<file path="config.mk">
export PLATFORM = asap7
export DESIGN_NAME = proof_mod_addsub_limb
export DESIGN_NICKNAME = d
export VERILOG_FILES = /design/src/rtl/proof_mod_addsub_limb.sv
export SDC_FILE = /design/constraint.sdc
export NUM_CORES = 2
export LEC_CHECK = 0
export ABC_CLOCK_PERIOD_IN_PS = 910
export BUFFER_PORTS_ARGS = -buffer_cell BUFx2_ASAP7_75t_R
export CAP_MARGIN = 20
export CORE_MARGIN = 0.75
export CORE_UTILIZATION = 45
export CORNER = TC
export CTS_CLUSTER_DIAMETER = 8
export DETAILED_ROUTE_END_ITERATION = 12
export PLACE_DENSITY = 0.65
export SYNTH_ARGS = -nofsm -noshare
export SYNTH_HDL_FRONTEND = slang
export SYNTH_SLANG_ARGS = --single-unit
</file>
<file path="constraint.sdc">
# times in ps, capacitances in fF
create_clock -name clk_i -period 910 [get_ports clk_i]
set_input_delay 91 -clock clk_i [delete_from_list [all_inputs] [get_ports clk_i]]
set_output_delay 91 -clock clk_i [all_outputs]
set_load 2 [all_outputs]
</file>
<file path="src/rtl/proof_mod_addsub_limb.sv">
// proof_mod_addsub_limb
// Limb-serial modular adder/subtractor: c = a+b, a-b, -a or 2a (mod p),
// for an odd prime p with W-bit operands. One LW-bit adder is stepped over
// NL = W/LW limbs in two passes. Latency is fixed and does not depend on data.
//
// Handshake: a request is accepted on a rising edge where start_i=1 and
// ready_o=1. Operands, modulus and op are captured on that edge, and inputs
// may change afterwards. done_o pulses for exactly one cycle when the result
// is valid. A request in the done cycle is accepted, so operations can run
// back to back. start_i while ready_o=0 is dropped silently.
//
// Ports:
//   clk_i    rising-edge clock
//   arst_ni  asynchronous active-low reset
//   start_i  request strobe
//   op_i     00 add, 01 sub, 10 neg, 11 double
//   modp_i   modulus p (W bits)
//   data_i   operand a (W bits)
//   datb_i   operand b (W bits), used only by add and sub
//   ready_o  block can accept a request
//   done_o   one-cycle pulse: datc_o and err_o are valid
//   err_o    a used operand was >= p
//   datc_o   result, held until the next done_o
module proof_mod_addsub_limb #(
  parameter int W  = 256,
  parameter int LW = 64
) (
  input  logic         clk_i,
  input  logic         arst_ni,
  input  logic         start_i,
  input  logic [1:0]   op_i,
  input  logic [W-1:0] modp_i,
  input  logic [W-1:0] data_i,
  input  logic [W-1:0] datb_i,
  output logic         ready_o,
  output logic         done_o,
  output logic         err_o,
  output logic [W-1:0] datc_o
);

  localparam int NL = W / LW;
  localparam int KW = (NL > 1) ? $clog2(NL) : 1;
  localparam logic [KW-1:0] K_LAST = KW'(NL - 1);

  if (LW < 1 || LW > W || (W % LW) != 0) begin : g_bad_params
    $error("proof_mod_addsub_limb: W must be a multiple of LW and LW <= W");
  end

  localparam logic [1:0] ST_IDLE = 2'd0;
  localparam logic [1:0] ST_P1   = 2'd1;
  localparam logic [1:0] ST_P2   = 2'd2;
  localparam logic [1:0] ST_FIN  = 2'd3;

  localparam logic [1:0] OP_ADD = 2'b00;
  localparam logic [1:0] OP_SUB = 2'b01;
  localparam logic [1:0] OP_NEG = 2'b10;
  localparam logic [1:0] OP_DBL = 2'b11;

  // FSM state, kept under a stable name for checkers.
  logic [1:0]    state_q;
  logic [KW-1:0] k_q;        // limb index within the current pass
  logic [W-1:0]  x_q;        // first operand of pass 1
  logic [W-1:0]  y_q;        // second operand of pass 1
  logic [W-1:0]  p_q;        // latched modulus
  logic [W-1:0]  s_q;        // pass 1 result: x +/- y mod 2^W
  logic [W-1:0]  t_q;        // pass 2 result: s -/+ p mod 2^W
  logic          c_q;        // carry (add) or borrow (sub) between limbs
  logic          c1_q;       // carry/borrow out of pass 1
  logic          sub_q;      // internal mode: 1 = subtract in pass 1
  logic          err_pend_q; // operand range error seen at accept
  logic [W-1:0]  datc_q;
  logic          err_q;

  logic          accept;
  logic          in_p1;
  logic          pass_sub;
  logic          last_limb;
  int            lo;
  logic [LW-1:0] opa;
  logic [LW-1:0] opb;
  logic [LW-1:0] opb_m;
  logic          cin;
  logic [LW:0]   sum_w;
  logic          c_next;
  logic [W-1:0]  t_full;
  logic          take_t;
  logic          err_at_accept;
  logic [W-1:0]  x_d;
  logic [W-1:0]  y_d;
  logic          sub_d;

  assign ready_o = (state_q == ST_IDLE) || (state_q == ST_FIN);
  assign done_o  = (state_q == ST_FIN);
  assign err_o   = err_q;
  assign datc_o  = datc_q;
  assign accept  = start_i && ready_o;

  // Remap the requested op onto (x, y, mode) and flag out-of-range operands.
  always_comb begin
    x_d           = data_i;
    y_d           = datb_i;
    sub_d         = 1'b0;
    err_at_accept = (data_i >= modp_i);
    case (op_i)
      OP_ADD: begin
        err_at_accept = (data_i >= modp_i) || (datb_i >= modp_i);
      end
      OP_SUB: begin
        sub_d         = 1'b1;
        err_at_accept = (data_i >= modp_i) || (datb_i >= modp_i);
      end
      OP_NEG: begin
        x_d   = '0;
        y_d   = data_i;
        sub_d = 1'b1;
      end
      OP_DBL: begin
        y_d = data_i;
      end
      default: begin
        x_d = data_i;
      end
    endcase
  end

  // Shared limb adder. Pass 1 does x +/- y. Pass 2 does s - p for add modes
  // and s + p for sub modes. c_q always holds the true carry or borrow, so
  // the adder's carry-in/out are inverted when subtracting (a - b = a + ~b + 1).
  always_comb begin
    in_p1     = (state_q == ST_P1);
    last_limb = (k_q == K_LAST);
    lo        = int'(k_q) * LW;
    if (in_p1) begin
      opa      = x_q[lo +: LW];
      opb      = y_q[lo +: LW];
      pass_sub = sub_q;
    end else begin
      opa      = s_q[lo +: LW];
      opb      = p_q[lo +: LW];
      pass_sub = ~sub_q;
    end
    opb_m  = pass_sub ? ~opb : opb;
    cin    = pass_sub ? ~c_q : c_q;
    sum_w  = {1'b0, opa} + {1'b0, opb_m} + {{LW{1'b0}}, cin};
    c_next = pass_sub ? ~sum_w[LW] : sum_w[LW];

    // The top limb of t is still combinational when the result is chosen.
    t_full             = t_q;
    t_full[lo +: LW]   = sum_w[LW-1:0];

    // Add: take s-p if x+y overflowed 2^W or s >= p (no borrow).
    // Sub: add p back only if x-y borrowed.
    if (sub_q) begin
      take_t = c1_q;
    end else begin
      take_t = c1_q | ~c_next;
    end
  end

  always_ff @(posedge clk_i or negedge arst_ni) begin
    if (!arst_ni) begin
      state_q    <= ST_IDLE;
      k_q        <= '0;
      x_q        <= '0;
      y_q        <= '0;
      p_q        <= '0;
      s_q        <= '0;
      t_q        <= '0;
      c_q        <= 1'b0;
      c1_q       <= 1'b0;
      sub_q      <= 1'b0;
      err_pend_q <= 1'b0;
      datc_q     <= '0;
      err_q      <= 1'b0;
    end else begin
      case (state_q)
        ST_IDLE, ST_FIN: begin
          if (accept) begin
            state_q    <= ST_P1;
            k_q        <= '0;
            c_q        <= 1'b0;
            c1_q       <= 1'b0;
            x_q        <= x_d;
            y_q        <= y_d;
            p_q        <= modp_i;
            sub_q      <= sub_d;
            err_pend_q <= err_at_accept;
            err_q      <= 1'b0;
          end else begin
            state_q <= ST_IDLE;
          end
        end
        ST_P1: begin
          s_q[lo +: LW] <= sum_w[LW-1:0];
          if (last_limb) begin
            c1_q    <= c_next;
            c_q     <= 1'b0;
            k_q     <= '0;
            state_q <= ST_P2;
          end else begin
            c_q <= c_next;
            k_q <= k_q + KW'(1);
          end
        end
        ST_P2: begin
          t_q[lo +: LW] <= sum_w[LW-1:0];
          if (last_limb) begin
            c_q     <= 1'b0;
            k_q     <= '0;
            datc_q  <= take_t ? t_full : s_q;
            err_q   <= err_pend_q;
            state_q <= ST_FIN;
          end else begin
            c_q <= c_next;
            k_q <= k_q + KW'(1);
          end
        end
        default: begin
          state_q <= ST_IDLE;
        end
      endcase
    end
  end

endmodule
</file>
Word level (Yosys, flattened, before mapping)

Cells that the tools add are included.

Add/sub/neg operators: 4
$lt $le $gt $ge: 2
Equality and inequality tests: 10
Shifts and indexed selects: 6
Multiplexer cells: 28
Bitwise logic cells: 6
Reduce and logical (&&, ||, !) cells: 17

Operators with widths:

| operator                                                                   | number |
|---|---|
| 256-bit by 9-bit variable part select with 64-bit output                   | 4 |
| 256-bit 2-to-1 mux                                                         | 3 |
| 256-bit bitwise mux                                                        | 2 |
| 256-bit >= comparator                                                      | 2 |
| 64-bit by 33-bit variable shift with 256-bit output (first input constant) | 1 |
| 64-bit by 33-bit variable part select with 256-bit output                  | 1 |
| 64-bit 2-to-1 mux                                                          | 3 |
| 64-bit by 64-bit adder with 65-bit output                                  | 1 |
| 65-bit by 1-bit adder with 65-bit output                                   | 1 |
| 64-bit inverter                                                            | 1 |
| 8-bit negator with 33-bit output                                           | 1 |
| 1-bit 2-to-1 mux                                                           | 11 |
| 2-bit equality test (second input constant)                                | 5 |
| 2-bit OR reduction                                                         | 5 |
| 2-bit 2-to-1 mux                                                           | 4 |
| 1-bit one-hot mux with 2 select lines                                      | 3 |
| 2-bit one-hot mux with 3 select lines                                      | 1 |
| 2-bit AND reduction                                                        | 3 |
| 3-bit AND reduction                                                        | 2 |
| 2-bit by 1-bit equality test with 1-bit output (second input constant)     | 2 |
| 2-bit logical NOT                                                          | 2 |
| 2-bit != test (second input constant)                                      | 2 |
| 1-bit inverter                                                             | 4 |
| 2-bit one-hot mux with 2 select lines                                      | 1 |
| other kinds (6)                                                            | 8 |

Flip-flop bits (word level): 1545
Input port bits: 773
Output and inout bits: 259
Logic and storage cells: 86

Depth between registers and ports, before layout

Depth after elaboration: 12
Depth in mapped cells: 26
Gate-level depth less buffers: 19

Worst setup path after synthesis

No wires, ideal clock.

Kind: reg-to-reg
From: register k_q[0]
To: register datc_q[121], in the netlist datc_o[121]
Setup time: 28.5 ps
Arrival: 840.6 ps
Required time: 881.5 ps
Path slack: 40.9 ps
Cell stages (with the launch flop): 27
Path buffers: 10
Period minus slack after synthesis: 869.1 ps
Path through: DFFASRHQNx1 BUFx6f BUFx12f BUFx2 BUFx2 BUFx3 BUFx2 AND2x2 BUFx2 BUFx2 AOI221x1 AO21x1 FAx1 FAx1 INVx1 AND3x1 OA31x2 AO211x2 AO211x2 AO21x2 AOI21x1 AOI221x1 NAND2x1 BUFx2 BUFx2 OA211x2 OAI22x1

Longest elaborated chain between the ends: 12
Elaborated cells on any way between the ends: 22
Those cells by class: add/sub: 3; eq/ne: 1; shift: 6; mux: 7; bitwise: 4; reduce/logical: 1

RTL lines:

| what                                                                                               | RTL line | source |
|---|---|---|
| from (decl)                                                                                        | 61       | `logic [KW-1:0] k_q;` |
| from (signal assigned)                                                                             | 202      | `k_q <= k_q + KW'(1);` |
| from (signal assigned)                                                                             | 215      | `k_q <= k_q + KW'(1);` |
| parallel branches: the longest is 12 deep, another holds 64-bit by 64-bit adder with 65-bit output | n/a      |  |
| to (signal assigned)                                                                               | 210      | `datc_q <= take_t ? t_full : s_q;` |
| to (decl)                                                                                          | 71       | `logic [W-1:0] datc_q;` |

Parallel ways; which one is timed is not known.
A chain may end at the register's enable or synchronous reset.

Worst setup path in the final report

From: register state_q[0]
To: register datc_q[180], in the netlist datc_o[180]

Longest elaborated chain between the ends: 12
Elaborated cells on any way between the ends: 19
Those cells by class: add/sub: 2; eq/ne: 2; shift: 1; mux: 9; bitwise: 4; reduce/logical: 1

RTL lines:

| what                                                                                               | RTL line | source |
|---|---|---|
| from (decl)                                                                                        | 60       | `logic [1:0] state_q;` |
| from (signal assigned)                                                                             | 162      | `state_q <= ST_IDLE;` |
| from (signal assigned)                                                                             | 179      | `state_q <= ST_P1;` |
| from (signal assigned)                                                                             | 190      | `state_q <= ST_IDLE;` |
| parallel branches: the longest is 12 deep, another holds 64-bit by 64-bit adder with 65-bit output | n/a      |  |

Parallel ways; which one is timed is not known.

==> impl_results.rst <==
.. list-table::
   :header-rows: 1

   * - Metric
     - Value
   * - Final worst-path setup slack
     - -6.87 ps
   * - Number of buffers on the longest clock path
     - 3
   * - Die Width
     - 58.4 um
   * - DR vias
     - 126k
   * - Path type of the worst min-delay path
     - input pin to flip-flop
   * - Buffers added on ports
     - 1031
   * - Most utilized layer in the global route result
     - M2
   * - Detail-routed via count per cell
     - 8.79
   * - M3 usage
     - 36.2%
   * - Register-to-register setup slack
     - -7 ps
   * - Post-layout instance area
     - 1700 um^2
   * - Post-placement cell area
     - 1580 um^2
   * - Critical path type
     - flip-flop to flip-flop
   * - Remaining design rule violation count
     - 0
   * - WP data arrival
     - 1005 ps
   * - Pin count of the biggest net entering global routing
     - 147
   * - M4 routing resource usage after global routing
     - 8.76%
   * - Maximum level of the CTS H-tree
     - 3
   * - HPWL after detailed placement
     - 42300 um
   * - Worst slew pin tran
     - 386 ps
   * - Final standard cell count with taps included and fillers excluded
     - 14.4k
   * - First-pass GRT wire length
     - 75000 um
   * - Setup clock skew after layout
     - 23.6 ps
   * - Final count of pins violating max slew
     - 43
   * - Vias in the first global route
     - 108k
   * - Critical R2R Capture
     - datc_o[180]
   * - Clock latency on the worst-skew pair
     - 125 ps
   * - Clock input transition at the sequential cells of the worst setup and hold paths
     - 15 ps
   * - RD Place Congestion
     - 0.695
   * - Max-cap check violation count
     - 0
   * - WL per Instance
     - 3.83 um
   * - Yosys warnings
     - 1
   * - Most used DFF post-synth
     - DFFASRHQNx1_ASAP7_75t_R
   * - Max_slew headroom
     - -20.6%
   * - Startpoint kind of the worst setup timing path
     - flip-flop
   * - Global route overflow
     - 0
   * - I/O pin count
     - 1032
   * - Final wirelength
     - 55000 um
   * - First DRT Iteration DRCs
     - 3772
   * - F_max
     - 1090 MHz
   * - Gate count of the mapped netlist
     - 11.0k
   * - Run status
     - finished with violations
   * - Final clock period utilization by the worst path
     - 101%
   * - Fill cell count
     - 16.6k
   * - R2R depth
     - 18
   * - Number of flip-flops and latches in the synthesized netlist
     - 1481
   * - Number of diodes
     - 0
   * - RSZ-0062 raised after global routing
     - false
   * - Area added between synthesis and finish
     - 16.8%
   * - Number of search-and-repair iterations in the first detailed-routing pass
     - 6
   * - Highest fanout seen on the critical path
     - 66
   * - Hold path depth
     - 3
   * - Number of nets with antenna violations after routing
     - 0
   * - Average size of a mapped cell
     - 0.133 um^2
   * - Minimum clock period
     - 917 ps
   * - Startpoint of the worst hold path
     - data_i[178]
   * - Capture endpoint of the worst hold path
     - x_q[178]
   * - Post-CTS repair timing setup buffer count
     - 0
   * - Global-route M2 utilization
     - 39.0%
   * - Violations in the final reports
     - max-slew violations, negative setup slack
   * - Count of endpoints failing hold in the final timing report
     - 0
   * - Synth Cell Area
     - 1460 um^2
   * - Root Driver
     - BUFx16f_ASAP7_75t_R
   * - Setup crit end kind
     - flip-flop
   * - R2r startpoint
     - state_q[0]
   * - TritonCTS clock tree
     - built
   * - Number of cells in the design after placement
     - 13.5k
   * - Full die area
     - 3410 um^2
   * - Critical path data required time
     - 998 ps
   * - Effective utilization at floorplan
     - 45.2%
   * - Number of rows created at floorplan
     - 210
   * - Proportion of synthesized chip area in sequential cells
     - 38.5%
   * - Synth async-reset ratio
     - 100%
   * - Pre-CTS WS
     - 84.1 ps
   * - Number of CTS-inserted buffers
     - 117
   * - Setup-failing EPs final
     - 1
   * - Number of nets in the layout
     - 14.4k
   * - Core footprint
     - 3220 um^2
   * - Count of clock tree sinks
     - 1481
   * - Synth unique cells
     - 49
   * - Die H
     - 58.4 um
   * - Aggregate global-route resource usage
     - 18.6%
   * - Fraction of final layout cells with drive strength greater than 1
     - 33.2%
## area by class of cell
cell class,count,area (um^2),area share (%)
Sequential cell,1481,561,33.0
Clock inverter,81,17.7,1.04
Inverter,1416,62.2,3.65
Tie cell,1481,64.8,3.81
Tap cell,632,18.4,1.08
Clock buffer,139,55.2,3.24
Timing Repair Buffer,1878,149,8.76
Multi-Input combinational cell,7265,773,45.4
## logic make-up after synthesis
kind of cell / share of synthesized area, %
AO/OA/AOI/OAI: 26.6
AND/OR/NAND/NOR: 20.7
buffers and inverters: 8.42
adder cells (fa/ha/maj): 2.24
flip-flops: 38.5
other: 0.00300
XOR/XNOR: 3.49
## through the flow
step	utilization, %	hold WS [ps]	TNS [ps]
after floorplan	-	53.6	0
after global placement	49.0	55.5	0
after detailed placement	49.0	56.5	0
after CTS	52.7	0.0435	0
after global routing	52.8	14.2	0
final	52.8	14.3	-6.87
## flip-flops by register name, indices dropped and copies added (netlist names), 2 cells and up
register / count
datc_o: 256
k_q: 2
p_q: 256
s_q: 256
state_q: 2
t_q: 192
x_q: 256
y_q: 256
## worst max-delay path, stage by stage (launching register included)
cell and delay (ps):
DFFASRHQNx1_ASAP7_75t_R 69, INVx3_ASAP7_75t_R 41, NAND2x1_ASAP7_75t_R 41, BUFx10_ASAP7_75t_R 40, BUFx24_ASAP7_75t_R 37, OR4x1_ASAP7_75t_R 78
OA21x2_ASAP7_75t_R 29, AO21x1_ASAP7_75t_R 30, OA211x2_ASAP7_75t_R 44, AO21x1_ASAP7_75t_R 30, AO21x1_ASAP7_75t_R 33, AO221x1_ASAP7_75t_R 43
AOI21x1_ASAP7_75t_R 30, AOI221x1_ASAP7_75t_R 42, AND2x4_ASAP7_75t_R 42, BUFx10_ASAP7_75t_R 33, BUFx3_ASAP7_75t_R 47, AOI22x1_ASAP7_75t_R 16
OA31x2_ASAP7_75t_R 32
## Yosys cell counts, types with 125 or more instances
cell type / instances / area share [%]
OA211x2_ASAP7_75t_R: 773 / 6.2
MAJx2_ASAP7_75t_R: 246 / 2.2
BUFx2_ASAP7_75t_R: 738 / 3.7
AND3x1_ASAP7_75t_R: 624 / 3.7
AND2x2_ASAP7_75t_R: 603 / 3.6
AO221x1_ASAP7_75t_R: 125 / 1.3
XNOR2x2_ASAP7_75t_R: 229 / 2.5
DFFASRHQNx1_ASAP7_75t_R: 1481 / 39
AND4x1_ASAP7_75t_R: 145 / 1.0
OR3x1_ASAP7_75t_R: 439 / 2.6
AO22x1_ASAP7_75t_R: 126 / 1.1
AOI21x1_ASAP7_75t_R: 391 / 3.1
NAND2x1_ASAP7_75t_R: 642 / 3.9
AO21x1_ASAP7_75t_R: 1237 / 7.4
NOR2x1_ASAP7_75t_R: 450 / 2.7
OA21x2_ASAP7_75t_R: 288 / 2.0
INVx1_ASAP7_75t_R: 1413 / 4.2
## timing repair
action	4_1_cts	5_1_grt
gates resized for setup	0	0
setup endpoints to repair	0	0
hold buffers	645	0
hold endpoints to repair	508	0
## placed cells by master (no fill, tap or decap), drive strengths merged, types with 30 or more instances in the layout
master	n
OR5	107
AO21	1238
AO221	125
AOI211	39
AO211	67
AOI221	57
OR2	79
INV	1460
OAI21	103
XNOR2	230
AND3	624
CKINVDC	37
AND4	145
AND5	33
AND2	605
OR3	439
OA21	288
TIEHI	1481
AO31	30
AO22	126
AOI21	391
XOR2	87
DFFASRHQN	1481
NAND3	59
NAND2	643
OR4	85
MAJ	246
NOR2	450
OA211	773
BUF	2017
AOI22	91
## worst max-delay path by stage
stage	startpoint	end	slack [ps]	cells after the start
finish	state_q[0]	datc_o[180]	-7	18
global route	k_q[0]	datc_o[180]	10	18
CTS	k_q[1]	datc_o[121]	75	21
detailed placement	k_q[0]	datc_o[181]	84	22
global placement	k_q[1]	datc_o[181]	98	21
floorplan	k_q[0]	datc_o[121]	41	26
## layer usage
metal | vias to the layer above | wire (um)
M5 | 52 | 3600
M6 | 16 | 71
M4 | 1462 | 9390
M1 | 42000 | -
M3 | 12700 | 25600
M7 | - | 163
M2 | 70200 | 16200
Power is not shown: default switching activity piles up to over one toggle a cycle in this logic, so the estimate is an artifact.
